File: src/rtl/pg_operand_stage_if.sv
// Operand/result bundle between the upstream issuer, the operand stage and the
// carry-lookahead units.
interface pg_operand_stage_if #(
   parameter int WIDTH = 16,
   parameter int TAGW  = 4
);
   localparam int NG = WIDTH / 4;

   logic             IN_VALID;
   logic             IN_READY;
   logic [WIDTH-1:0] A;
   logic [WIDTH-1:0] B;
   logic             CIN;
   logic             OUT_VALID;
   logic             OUT_READY;
   logic [WIDTH-1:0] P;
   logic [WIDTH-1:0] G;
   logic [NG-1:0]    GP;
   logic [NG-1:0]    GG;
   logic             C0;
   logic [TAGW-1:0]  TAG;

   modport master (
      output IN_VALID, A, B, CIN, OUT_READY,
      input  IN_READY, OUT_VALID, P, G, GP, GG, C0, TAG
   );

   modport slave (
      input  IN_VALID, A, B, CIN, OUT_READY,
      output IN_READY, OUT_VALID, P, G, GP, GG, C0, TAG
   );
endinterface

File: src/rtl/pg_operand_stage.sv
// Operand front end of the adder: 2-entry operand buffer with valid/ready handshake,
// presenting registered propagate/generate terms of the head entry to the CLUs.
module pg_operand_stage #(
   parameter int WIDTH = 16,
   parameter int TAGW  = 4
) (
   input  logic               PHI,
   input  logic               RST_,
   pg_operand_stage_if.slave  bus
);
   localparam int NG = WIDTH / 4;
   // Entry layout: {tag, cin, b, a}
   localparam int EW = 2 * WIDTH + 1 + TAGW;

   logic [EW-1:0]    r_ent0;
   logic [EW-1:0]    r_ent1;
   logic [1:0]       r_cnt;
   logic [TAGW-1:0]  r_tag_ctr;
   logic             r_in_ready;
   logic             r_out_valid;
   logic [WIDTH-1:0] r_p;
   logic [WIDTH-1:0] r_g;
   logic [NG-1:0]    r_gp;
   logic [NG-1:0]    r_gg;
   logic             r_c0;
   logic [TAGW-1:0]  r_tag;

   logic [EW-1:0]    w_new;
   logic [EW-1:0]    w_ent0_nxt;
   logic [EW-1:0]    w_ent1_nxt;
   logic [1:0]       w_cnt_nxt;
   logic             w_push;
   logic             w_pop;
   logic             w_valid_nxt;
   logic [WIDTH-1:0] w_a_nxt;
   logic [WIDTH-1:0] w_b_nxt;
   logic [WIDTH-1:0] w_p_nxt;
   logic [WIDTH-1:0] w_g_nxt;
   logic [NG-1:0]    w_gp_nxt;
   logic [NG-1:0]    w_gg_nxt;
   logic             w_c0_nxt;
   logic [TAGW-1:0]  w_tag_nxt;

   function automatic logic grp_gen(input logic [3:0] p, input logic [3:0] g);
      return g[3] | (p[3] & g[2]) | (p[3] & p[2] & g[1]) | (p[3] & p[2] & p[1] & g[0]);
   endfunction

   assign w_push = bus.IN_VALID & r_in_ready;
   assign w_pop  = r_out_valid & bus.OUT_READY;
   assign w_new  = {r_tag_ctr, bus.CIN, bus.B, bus.A};

   // Buffer next state: pops shift entry 1 down so entry 0 is always the head
   always_comb begin
      w_ent0_nxt = r_ent0;
      w_ent1_nxt = r_ent1;
      w_cnt_nxt  = r_cnt;
      case ({w_push, w_pop})
         2'b10: begin
            if (r_cnt == 2'd0) begin
               w_ent0_nxt = w_new;
            end else begin
               w_ent1_nxt = w_new;
            end
            w_cnt_nxt = r_cnt + 2'd1;
         end
         2'b01: begin
            w_ent0_nxt = r_ent1;
            w_ent1_nxt = '0;
            w_cnt_nxt  = r_cnt - 2'd1;
         end
         2'b11: begin
            if (r_cnt == 2'd1) begin
               w_ent0_nxt = w_new;
            end else begin
               w_ent0_nxt = r_ent1;
               w_ent1_nxt = w_new;
            end
         end
         default: begin
            w_cnt_nxt = r_cnt;
         end
      endcase
   end

   assign w_valid_nxt = (w_cnt_nxt != 2'd0);
   assign w_a_nxt     = w_ent0_nxt[WIDTH-1:0];
   assign w_b_nxt     = w_ent0_nxt[2*WIDTH-1:WIDTH];

   // Decode the next head entry so the P/G outputs come straight from flops
   always_comb begin
      w_p_nxt   = '0;
      w_g_nxt   = '0;
      w_gp_nxt  = '0;
      w_gg_nxt  = '0;
      w_c0_nxt  = 1'b0;
      w_tag_nxt = r_tag;
      if (w_valid_nxt) begin
         w_p_nxt   = w_a_nxt ^ w_b_nxt;
         w_g_nxt   = w_a_nxt & w_b_nxt;
         w_c0_nxt  = w_ent0_nxt[2*WIDTH];
         w_tag_nxt = w_ent0_nxt[EW-1 -: TAGW];
         for (int k = 0; k < NG; k++) begin
            w_gp_nxt[k] = &w_p_nxt[4*k +: 4];
            w_gg_nxt[k] = grp_gen(w_p_nxt[4*k +: 4], w_g_nxt[4*k +: 4]);
         end
      end else begin
         w_tag_nxt = r_tag;
      end
   end

   // Buffer, counters and registered outputs
   always_ff @(posedge PHI or negedge RST_) begin
      if (!RST_) begin
         r_ent0      <= '0;
         r_ent1      <= '0;
         r_cnt       <= 2'd0;
         r_tag_ctr   <= '0;
         r_in_ready  <= 1'b0;
         r_out_valid <= 1'b0;
         r_p         <= '0;
         r_g         <= '0;
         r_gp        <= '0;
         r_gg        <= '0;
         r_c0        <= 1'b0;
         r_tag       <= '0;
      end else begin
         r_ent0      <= w_ent0_nxt;
         r_ent1      <= w_ent1_nxt;
         r_cnt       <= w_cnt_nxt;
         r_tag_ctr   <= w_push ? r_tag_ctr + {{(TAGW-1){1'b0}}, 1'b1} : r_tag_ctr;
         r_in_ready  <= (w_cnt_nxt != 2'd2);
         r_out_valid <= w_valid_nxt;
         r_p         <= w_p_nxt;
         r_g         <= w_g_nxt;
         r_gp        <= w_gp_nxt;
         r_gg        <= w_gg_nxt;
         r_c0        <= w_c0_nxt;
         r_tag       <= w_tag_nxt;
      end
   end

   assign bus.IN_READY  = r_in_ready;
   assign bus.OUT_VALID = r_out_valid;
   assign bus.P         = r_p;
   assign bus.G         = r_g;
   assign bus.GP        = r_gp;
   assign bus.GG        = r_gg;
   assign bus.C0        = r_c0;
   assign bus.TAG       = r_tag;
endmodule

File: src/flat_wrapper.sv
// flat-port wrapper written by rule: the top's interface ports become plain ports
module pg_operand_stage_flat 
#(
   parameter int WIDTH = 16,
   parameter int TAGW  = 4
)
  (PHI, RST_, bus_IN_VALID, bus_A, bus_B, bus_CIN, bus_OUT_READY, bus_IN_READY, bus_OUT_VALID, bus_P, bus_G, bus_GP, bus_GG, bus_C0, bus_TAG);
  pg_operand_stage_if #(.WIDTH(WIDTH), .TAGW(TAGW)) bus_i ();
  input  logic PHI;
  input  logic RST_;
  input wire logic [$bits(bus_i.IN_VALID)-1:0] bus_IN_VALID;
  input wire logic [$bits(bus_i.A)-1:0] bus_A;
  input wire logic [$bits(bus_i.B)-1:0] bus_B;
  input wire logic [$bits(bus_i.CIN)-1:0] bus_CIN;
  input wire logic [$bits(bus_i.OUT_READY)-1:0] bus_OUT_READY;
  output wire logic [$bits(bus_i.IN_READY)-1:0] bus_IN_READY;
  output wire logic [$bits(bus_i.OUT_VALID)-1:0] bus_OUT_VALID;
  output wire logic [$bits(bus_i.P)-1:0] bus_P;
  output wire logic [$bits(bus_i.G)-1:0] bus_G;
  output wire logic [$bits(bus_i.GP)-1:0] bus_GP;
  output wire logic [$bits(bus_i.GG)-1:0] bus_GG;
  output wire logic [$bits(bus_i.C0)-1:0] bus_C0;
  output wire logic [$bits(bus_i.TAG)-1:0] bus_TAG;
  assign bus_i.IN_VALID = bus_IN_VALID;
  assign bus_i.A = bus_A;
  assign bus_i.B = bus_B;
  assign bus_i.CIN = bus_CIN;
  assign bus_i.OUT_READY = bus_OUT_READY;
  assign bus_IN_READY = bus_i.IN_READY;
  assign bus_OUT_VALID = bus_i.OUT_VALID;
  assign bus_P = bus_i.P;
  assign bus_G = bus_i.G;
  assign bus_GP = bus_i.GP;
  assign bus_GG = bus_i.GG;
  assign bus_C0 = bus_i.C0;
  assign bus_TAG = bus_i.TAG;
  pg_operand_stage #(.WIDTH(WIDTH), .TAGW(TAGW)) u_core (.PHI(PHI), .RST_(RST_), .bus(bus_i));
endmodule
File: config.mk
export PLATFORM = asap7
export DESIGN_NAME = pg_operand_stage_flat
export DESIGN_NICKNAME = d
export VERILOG_FILES = /design/src/rtl/pg_operand_stage_if.sv /design/src/rtl/pg_operand_stage.sv /design/src/flat_wrapper.sv
export SDC_FILE = /design/constraint.sdc
export NUM_CORES = 1
export LEC_CHECK = 0
export BUFFER_PORTS_ARGS = -buffer_cell BUFx2_ASAP7_75t_R
export CORE_AREA = 1 1 17 14
export CORNER = BC
export DETAILED_ROUTE_END_ITERATION = 7
export DIE_AREA = 0 0 18 15
export HOLD_SLACK_MARGIN = 5.0
export PLACE_DENSITY = 0.69
export SLEW_MARGIN = 20
export SYNTH_ARGS = -nofsm -noshare
export SYNTH_HDL_FRONTEND = slang
export SYNTH_SLANG_ARGS = --single-unit
File: constraint.sdc
# times in ps, capacitances in fF
create_clock -name PHI -period 440 [get_ports PHI]
set_input_delay 88 -clock PHI [delete_from_list [all_inputs] [get_ports PHI]]
set_output_delay 88 -clock PHI [all_outputs]
set_load 1 [all_outputs]
== Word-level counts from Yosys, hierarchy flattened ==
Index checks and enable logic that the tools add are counted.

* Output and inout bits: 47
* Register bits after elaboration: 127

* Add/sub/neg operators: 3
* Reductions and logical operators: 8
* Bitwise operators: 36
* Equal/unequal tests: 7
* Mux-type cells: 12

{| class="wikitable"
|+ Operator list
! kind !! number
|-
| $pmux 37 s3 || 2
|-
| $mux 37 || 4
|-
| $mux 16 || 2
|-
| $and 1x1->1 || 22
|-
| $and 16x16->16 || 1
|-
| $reduce_and 4->1 || 4
|-
| $xor 16x16->16 || 1
|-
| $or 1x1->1 || 12
|-
| $mux 4 || 2
|-
| $ne 2x2->1 const B || 3
|-
| $add 4x1->4 const B || 1
|-
| $eq 2x1->1 const B || 2
|-
| $eq 2x2->1 const B || 2
|-
| $pmux 2 s2 || 1
|-
| $reduce_and 3->1 || 1
|-
| $reduce_bool 3->1 || 1
|-
| $add 2x1->2 const B || 1
|-
| $logic_not 2->1 || 1
|-
| $reduce_bool 2->1 || 1
|-
| $sub 2x1->2 const B || 1
|-
| $mux 1 || 1
|}

== Longest topological paths before layout ==
Gate-level depths: netlist of run 1.

* Depth in word-level cells: 9
* Depth in mapped cells: 10

== Least setup slack after synthesis of run 1 ==
OpenSTA, ideal clock, no wires.

* Path kind: input-to-reg
* Start: in bus_OUT_READY
* End: reg u_core.r_gp[1] (netlist: u_core.bus.GP[1])
* Arrival time: 262.3 ps
* Data required time: 425.4 ps
* Library setup time: 14.6 ps
* Path slack: 163.1 ps
* Stages: 9
* Cell sequence: NAND2x1 -> OA21x2 -> BUFx6f -> BUFx3 -> AO221x1 -> BUFx3 -> XOR2x2 -> AND3x1 -> AND2x2

* Word-level cells in the longest chain between the ends: 6
* Elaborated cells between the ends (all ways): 10

{| class="wikitable"
|+ Ends and longest elaborated chain
! item !! line !! text
|-
| start, declared || flat_wrapper.sv:15 || <nowiki>input wire logic [$bits(bus_i.OUT_READY)-1:0] bus_OUT_READY;</nowiki>
|-
| $and 1x1->1 * || pg_operand_stage.sv:49 || <nowiki>assign w_pop = r_out_valid & bus.OUT_READY;</nowiki>
|-
| $eq 2x2->1 or $eq 2x1->1 (tied branches) || pg_operand_stage.sv:57 || <nowiki>case ({w_push, w_pop})</nowiki>
|-
| $pmux 37 s3 * || pg_operand_stage.sv:57 ||
|-
| named net u_core.w_ent0_nxt[21] || pg_operand_stage.sv:29 || <nowiki>logic [EW-1:0] w_ent0_nxt;</nowiki>
|-
| $xor 16x16->16 * || pg_operand_stage.sv:98 || <nowiki>w_p_nxt = w_a_nxt ^ w_b_nxt;</nowiki>
|-
| $reduce_and 4->1 * || pg_operand_stage.sv:103 || <nowiki>w_gp_nxt[k] = &w_p_nxt[4*k +: 4];</nowiki>
|-
| $mux 4 * || pg_operand_stage.sv:97 || <nowiki>if (w_valid_nxt) begin</nowiki>
|-
| named net u_core.w_gp_nxt[1] || pg_operand_stage.sv:39 || <nowiki>logic [NG-1:0] w_gp_nxt;</nowiki>
|-
| end signal, assigned || pg_operand_stage.sv:135 || <nowiki>r_gp <= w_gp_nxt;</nowiki>
|-
| end, declared || pg_operand_stage.sv:23 || <nowiki>logic [NG-1:0] r_gp;</nowiki>
|}

The timed path passes the listed nets; every way through them passes the cells marked *.
A chain may end at the register's enable or synchronous reset.

== Worst setup path in the final report of run 1 ==
* Start: reg u_core.r_cnt[0]
* End: reg u_core.r_gg[0] (netlist: u_core.bus.GG[0])

* Word-level cells in the longest chain between the ends: 9
* Elaborated cells between the ends (all ways): 20

{| class="wikitable"
|+ Ends and longest elaborated chain
! item !! line !! text
|-
| start, declared || pg_operand_stage.sv:17 || <nowiki>logic [1:0] r_cnt;</nowiki>
|-
| start signal, assigned || pg_operand_stage.sv:129 || <nowiki>r_cnt <= w_cnt_nxt;</nowiki>
|-
| $eq 2x1->1 or $logic_not 2->1 (tied branches) || pg_operand_stage.sv:72, pg_operand_stage.sv:59 ||
|-
| $mux 37, on equally long branches || pg_operand_stage.sv:72, pg_operand_stage.sv:59 ||
|-
| $pmux 37 s3 || pg_operand_stage.sv:57 ||
|-
| $xor 16x16->16 or $and 16x16->16 (tied branches) || pg_operand_stage.sv:98, pg_operand_stage.sv:99 ||
|-
| $and 1x1->1 || pg_operand_stage.sv:45 || <nowiki>return g[3] | (p[3] & g[2]) | (p[3] & p[2] & g[1]) | (p[3] & p[2] & p[1] & g[0]);</nowiki>
|-
| $or 1x1->1 or $and 1x1->1 (tied branches) (2 in a row) || pg_operand_stage.sv:45 ||
|-
| $or 1x1->1 || pg_operand_stage.sv:45 ||
|-
| $mux 4 * || pg_operand_stage.sv:97 ||
|-
| named net u_core.w_gg_nxt[0] || pg_operand_stage.sv:40 || <nowiki>logic [NG-1:0] w_gg_nxt;</nowiki>
|-
| end signal, assigned || pg_operand_stage.sv:136 || <nowiki>r_gg <= w_gg_nxt;</nowiki>
|-
| end, declared || pg_operand_stage.sv:24 || <nowiki>logic [NG-1:0] r_gg;</nowiki>
|}

Marks and branches as above.

==> metrics, run 1 <==
FMAX=3400 MHz; post-route cell area=97.6 µm²; number of H-tree levels=4; fin util=0.483; GR Layer Usage M2=0.164; CTS Hold Bufs=0; post-synth top area cell=DFFASRHQNx1; IO Port Bufs=83; Clock Root Buffer=BUFx4; GRT Max-Usage Layer=M2; first-pass GRT wire length=about 2400 µm; clk sinks=127; post-synthesis sequential area ratio=0.585; Clk pwr share=0.217; Core Region=202 µm²; part of the power in registers=0.353; DR iter-0 viols=231; critical path's slowest cell=DFFASRHQNx1; die area=270 µm²; vias per std cell=6.77; Final Net Count=713; Chip Width=about 18 µm; Max Cap Viol=0; Max VDD drop=between 6000 and 7000 µV; Netlist cell types=28; wire per inst=1.94 µm; I/O pin total=84; CP peak stage delay=54 ps; Reg2Reg Depth=8; maximum number of pins on one net before global-route repair=97; num rows=47; layout cell share with drive strength beyond 1=0.275; Psw=approximately 740 µW; overall power=2.31 mW; vias in the first global route=4,816; Setup crit end kind=flop; Initial Utilization=0.407; count leader, synth=DFFASRHQNx1; Mapped Cells=501; Period Utilization, post-route=0.668; DRC=0; Final Skew=3.27 ps; Worst EP required=around 490 ps; Synth top cells by count=127 x DFFASRHQNx1, 90 x INVx1, 41 x AO32x1, 40 x AO221x1, 38 x NOR2x1; Comb power frac=0.429; cell area power density=23,700 nW/µm²; min-delay worst type=input port to async pin; Synth Register Bits=approximately 130; drt pass-1 iters=4; M3 Use GR=0.133; GP Congestion=0.560; CTS tree=done; pre-CTS setup slack=117 ps; crit start category=flop; final worst slack=roughly 150 ps; slew at the pin with the worst max-slew slack=around 180 ps; via count=5,292; Cell Count Post-Placement=approximately 750; cell area after placement=92.1 µm²; top post-synthesis cells by area=DFFASRHQNx1 58%, AO221x1 7.1%, AO32x1 5.8%; clk buf depth=2; P&R area growth vs syn=18.6%; CP Class=flop to flop; switching share of power=0.319; Avg Inst Size Synth=0.164 µm²; total CTS buffers=17; grt ovf=0; Cell Chain, Critical Path=AND2x2 -> AO32x1 -> BUFx3 -> NOR2x1 -> AO221x1 -> XOR2x2 -> AND3x1 -> AO32x1; setup violators final=0; unrepaired setup endpoints after global routing=no; Routed Antenna Nets=0; final hold slack=32.7 ps; post-route minimum period=294 ps; asr flop ratio synth=1.00; Clock transition at path regs=between 10 and 15 ps; top_reg_cell synth=DFFASRHQNx1; fillcell total=978; crit-path max FO=37; total routed wirelength=1520 µm; Overall Global Routing Usage=0.0707; Slew headroom=0.439; Slew Viols, Final=0; Yosys top cell area share=0.585; synthesized cell area=82.3 µm²; leakage power=41.1 nW; setup bufs post-CTS=0; Final Non-Filler Cells=about 800; Ys Warns=1; GR Util M4=0.0282; Worst EP arrival=between 300 and 400 ps; Die H=15 µm; Internal=1.57 mW; diode count=0; RR Startpoint=u_core.r_cnt[0]; Hold Fails Final Rpt=0; reg2reg setup slack=146 ps; outcome=completed; most frequent CP cell=AO32x1; clock latency on the worst-skew pair=61 ps; post-CTS sizing=0; TNS Setup=0 ps; worst reg2reg endpoint=u_core.bus.GG[0]; DP Wirelength=approximately 1000 µm
[layout by cell type, fill, tap and decap left out, types with 2 or more instances in the layout]
master / n
BUFx3: 5
TIEHIx1: 127
MAJx2: 2
BUFx12: 5
NAND2x1: 3
INVx3: 2
INVx1: 90
BUFx8: 3
AND4x1: 3
AO221x1: 40
AO21x1: 5
XOR2x2: 15
AND3x1: 20
AO32x1: 41
BUFx2: 86
OA21x2: 7
OA211x2: 3
AND2x2: 26
INVx2: 3
OR3x1: 2
NOR2x1: 38
OR2x2: 7
DFFASRHQNx1: 127
XNOR2x2: 6
BUFx10: 16
[routing by layer]
metal  up-vias  wire [µm]
M7           -          0
M6           0          0
M5           0         50
M4          57        205
M3         397        725
M2        2960        537
M1        1878          -
[critical path, delay by kind of cell (launching register included)]
kind	cells	cell delay, ps
AO/OA/AOI/OAI	3	73
AND/OR/NAND/NOR	3	54
flip-flops	1	54
buffers and inverters	1	50
XOR/XNOR	1	30
[area by class of cell]
| cell class | instances | area [µm²] | area share |
|---|---|---|---|
| flip-flops and latches | 127 | 48.1 | 0.493 |
| multi-input cells | 222 | 25.0 | 0.256 |
| repair buffers | 88 | 6.56 | 0.0672 |
| tie cells | 127 | 5.55 | 0.0569 |
| clock buffers | 29 | 5.35 | 0.0548 |
| inverters | 93 | 4.11 | 0.0421 |
| well taps | 94 | 2.74 | 0.0281 |
| clock inverters | 2 | 0.146 | 0.00149 |
[kinds of logic (layout without fill, tap and decap cells)]
family / count (synthesis) / count (layout) / synth area share
compound gates: 98 / 98 / 0.150
xor+xnor: 22 / 22 / 0.0430
fa+ha+maj: 2 / 2 / 0.00319
buf+inv: 151 / 212 / 0.111
flops: 127 / 127 / 0.585
other cells: 1 / 127 / 0.000531
simple gates: 100 / 100 / 0.108
[worst max path at each step]
stage,startpoint,slack [ps],depth (start not counted),end
floorplan,bus_OUT_READY,163,9,u_core.bus.GP[1]
global placement,bus_OUT_READY,120,7,u_core.bus.GG[3]
detailed placement,bus_OUT_READY,117,7,u_core.r_ent1[18]
CTS,u_core.r_cnt[0],153,8,u_core.bus.GG[0]
global route,u_core.r_cnt[0],141,8,u_core.bus.GG[1]
finish,u_core.r_cnt[0],146,8,u_core.bus.GG[0]
[power by group through the flow]
| stage | Clock (mW) | Sequential (mW) | Combinational (mW) |
|---|---|---|---|
| floorplan | 0 | 0.816 | 0.926 |
| global placement | 0 | 0.823 | 0.981 |
| detailed placement | 0 | 0.825 | 0.991 |
| CTS | 0.508 | 0.817 | 0.995 |
| global route | 0.523 | 0.825 | 1.04 |
| finish | 0.502 | 0.816 | 0.992 |
[sequential cells by signal (all words and copies together) (netlist names)]
name / cells
u_core.bus.TAG: 4
u_core.r_cnt: 2
u_core.bus.OUT_VALID: 1
u_core.r_ent1: 37
u_core.r_ent0: 37
u_core.bus.IN_READY: 1
u_core.bus.P: 16
u_core.bus.GP: 4
u_core.bus.C0: 1
u_core.bus.GG: 4
u_core.bus.G: 16
u_core.r_tag_ctr: 4
Note: power is estimated with default switching activity, not from simulation.
==> run 2, diff against run 1 <==
==> constraint.sdc (replaced) <==
# times in ps, capacitances in fF
create_clock -name PHI -period 295 [get_ports PHI]
set_input_delay 59 -clock PHI [delete_from_list [all_inputs] [get_ports PHI]]
set_output_delay 59 -clock PHI [all_outputs]
set_load 1 [all_outputs]
==> run 2 against run 1 <==
  * Sequential power up 50%
  * Power up 50%
  * Global-route usage up 0.26 points
  * Register-to-register slack worse by 130 ps
  * Hold slack worse by 25 ps
  * Flip-flop and latch count unchanged
  * Clock-buffer cell count down 3
  * Critical endpoint unchanged
  * Largest power group unchanged
==> metrics, run 2 (synthesis results as in run 1) <==
post-route minimum period=279 ps; Comb power frac=0.432; most frequent CP cell=AO32x1; num rows=47; Worst EP required=between 300 and 400 ps; WL M4=around 210 µm; Final Skew=~3.7 ps; DRC=0; delay-heaviest family, CP=compound AO/OA/AOI/OAI gates; die area=270 µm²; maximum number of pins on one net before global-route repair=52; Slew headroom=0.466; Max VDD drop=10,400 µV; cell area power density=~35,000 nW/µm²; clk sinks=127; vias in the first global route=around 4,900; Setup crit end kind=flop; clock latency on the worst-skew pair=61 ps; CTS Hold Bufs=0; Slew Viols, Final=0; post-CTS sizing=0; outcome=completed; IO Port Bufs=83; total CTS buffers=17; first-pass GRT wire length=2540 µm; setup bufs post-CTS=0; crit start category=flop; Clock Root Buffer=BUFx4; TNS Setup=0 ps; biggest regs=u_core.r_ent0 x37, u_core.r_ent1 x37; I/O pin total=84; layout cell share with drive strength beyond 1=0.280; crit-path max FO=37; Die H=15 µm; critical path's slowest cell=DFFASRHQNx1; Initial Utilization=0.407; grt ovf=0; switching share of power=0.325; Period Utilization, post-route=0.944; cell area after placement=92.8 µm²; drt pass-1 iters=4; Core Region=about 200 µm²; total routed wirelength=roughly 1600 µm; DP Wirelength=1060 µm; Chip Width=18 µm; part of the power in registers=0.351; slew at the pin with the worst max-slew slack=171 ps; via count=between 5,000 and 6,000; diode count=0; FMAX=3590 MHz; Cell Chain, Critical Path=AND2x2 -> AO32x1 -> BUFx6f -> NOR2x1 -> AO221x1 -> XOR2x2 -> AND3x1 -> AO32x1; DR iter-0 viols=between 200 and 250; worst reg2reg endpoint=u_core.bus.GG[0]; clk buf depth=2; Cell Count Post-Placement=755; top sig layer=M5; unrepaired setup endpoints after global routing=no; RR Startpoint=u_core.r_cnt[0]; vias per std cell=6.79; reg2reg setup slack=16 ps; CP peak stage delay=55 ps; Clock transition at path regs=between 10 and 15 ps; Buffers & Inverters on Critical Path=1; Final Net Count=717; M2 WL=566 µm; Psw=1.13 mW; Max Cap Viol=0; min-delay worst type=input port to async pin; leakage power=41.8 nW; Clk pwr share=0.217; CP Class=flop to flop; M3 Routed Length=between 700 and 800 µm; number of H-tree levels=4; Reg2Reg Depth=8; Overall Global Routing Usage=0.0733; Final Non-Filler Cells=between 700 and 800; wire per inst=2.02 µm; CTS tree=done; GP Congestion=approximately 0.56; overall power=3.47 mW; post-route cell area=slightly below 100 µm²; commonest cells after routing, fill and taps aside=127 x DFFASRHQNx1, 127 x TIEHIx1, 90 x INVx1; Hold Fails Final Rpt=0; Internal=between 2 and 2.5 mW; P&R area growth vs syn=19.5%; Routed Antenna Nets=0; setup violators final=0; Worst EP arrival=325 ps
[run 2: worst max path at each step]
stage / start / endpoint / depth (start not counted)
2_1_floorplan: u_core.r_cnt[0] / u_core.bus.GP[1] / 10
3_3_place_gp: bus_OUT_READY / u_core.bus.GG[0] / 8
3_5_place_dp: bus_OUT_READY / u_core.bus.GG[0] / 8
4_1_cts: u_core.r_cnt[0] / u_core.bus.GG[0] / 8
5_1_grt: u_core.r_cnt[0] / u_core.bus.GG[0] / 8
6_report: u_core.r_cnt[0] / u_core.bus.GG[0] / 8
[run 2: metrics by stage]
| stage | utilization | hold slack (ps) | setup slack [ps] |
|---|---|---|---|
| floorplan | - | 42.1 | 39.3 |
| global placement | 0.459 | 45.8 | 25.0 |
| detailed placement | 0.459 | 46.3 | 20.1 |
| CTS | 0.487 | 11.3 | 21.8 |
| global route | 0.487 | 8.85 | 11.8 |
| finish | 0.487 | 8.01 | 16.4 |
[run 2: cell type report]
class | count | area [µm²]
flip-flops and latches | 127 | 48.1
fillers | 973 | 104
inverters | 93 | 4.11
well taps | 94 | 2.74
tie cells | 127 | 5.55
clock inverters | 6 | 0.496
clock buffers | 26 | 5.07
multi-input cells | 222 | 25.0
repair buffers | 92 | 7.26
[run 2: power groups by stage]
stage | clock (mW) | sequential, mW | combinational, mW
3_3_place_gp | 0 | 1.23 | 1.48
2_1_floorplan | 0 | 1.22 | 1.38
3_5_place_dp | 0 | 1.23 | 1.50
4_1_cts | 0.759 | 1.22 | 1.50
5_1_grt | 0.784 | 1.23 | 1.57
6_report | 0.754 | 1.22 | 1.50
[run 2: metal layers]
metal | track usage | up-vias
M7 | 0 | -
M6 | 0 | 0
M5 | 0.0171 | 0
M4 | 0.0319 | 56
M3 | 0.141 | 431
M2 | 0.171 | 2967
M1 | - | 1887
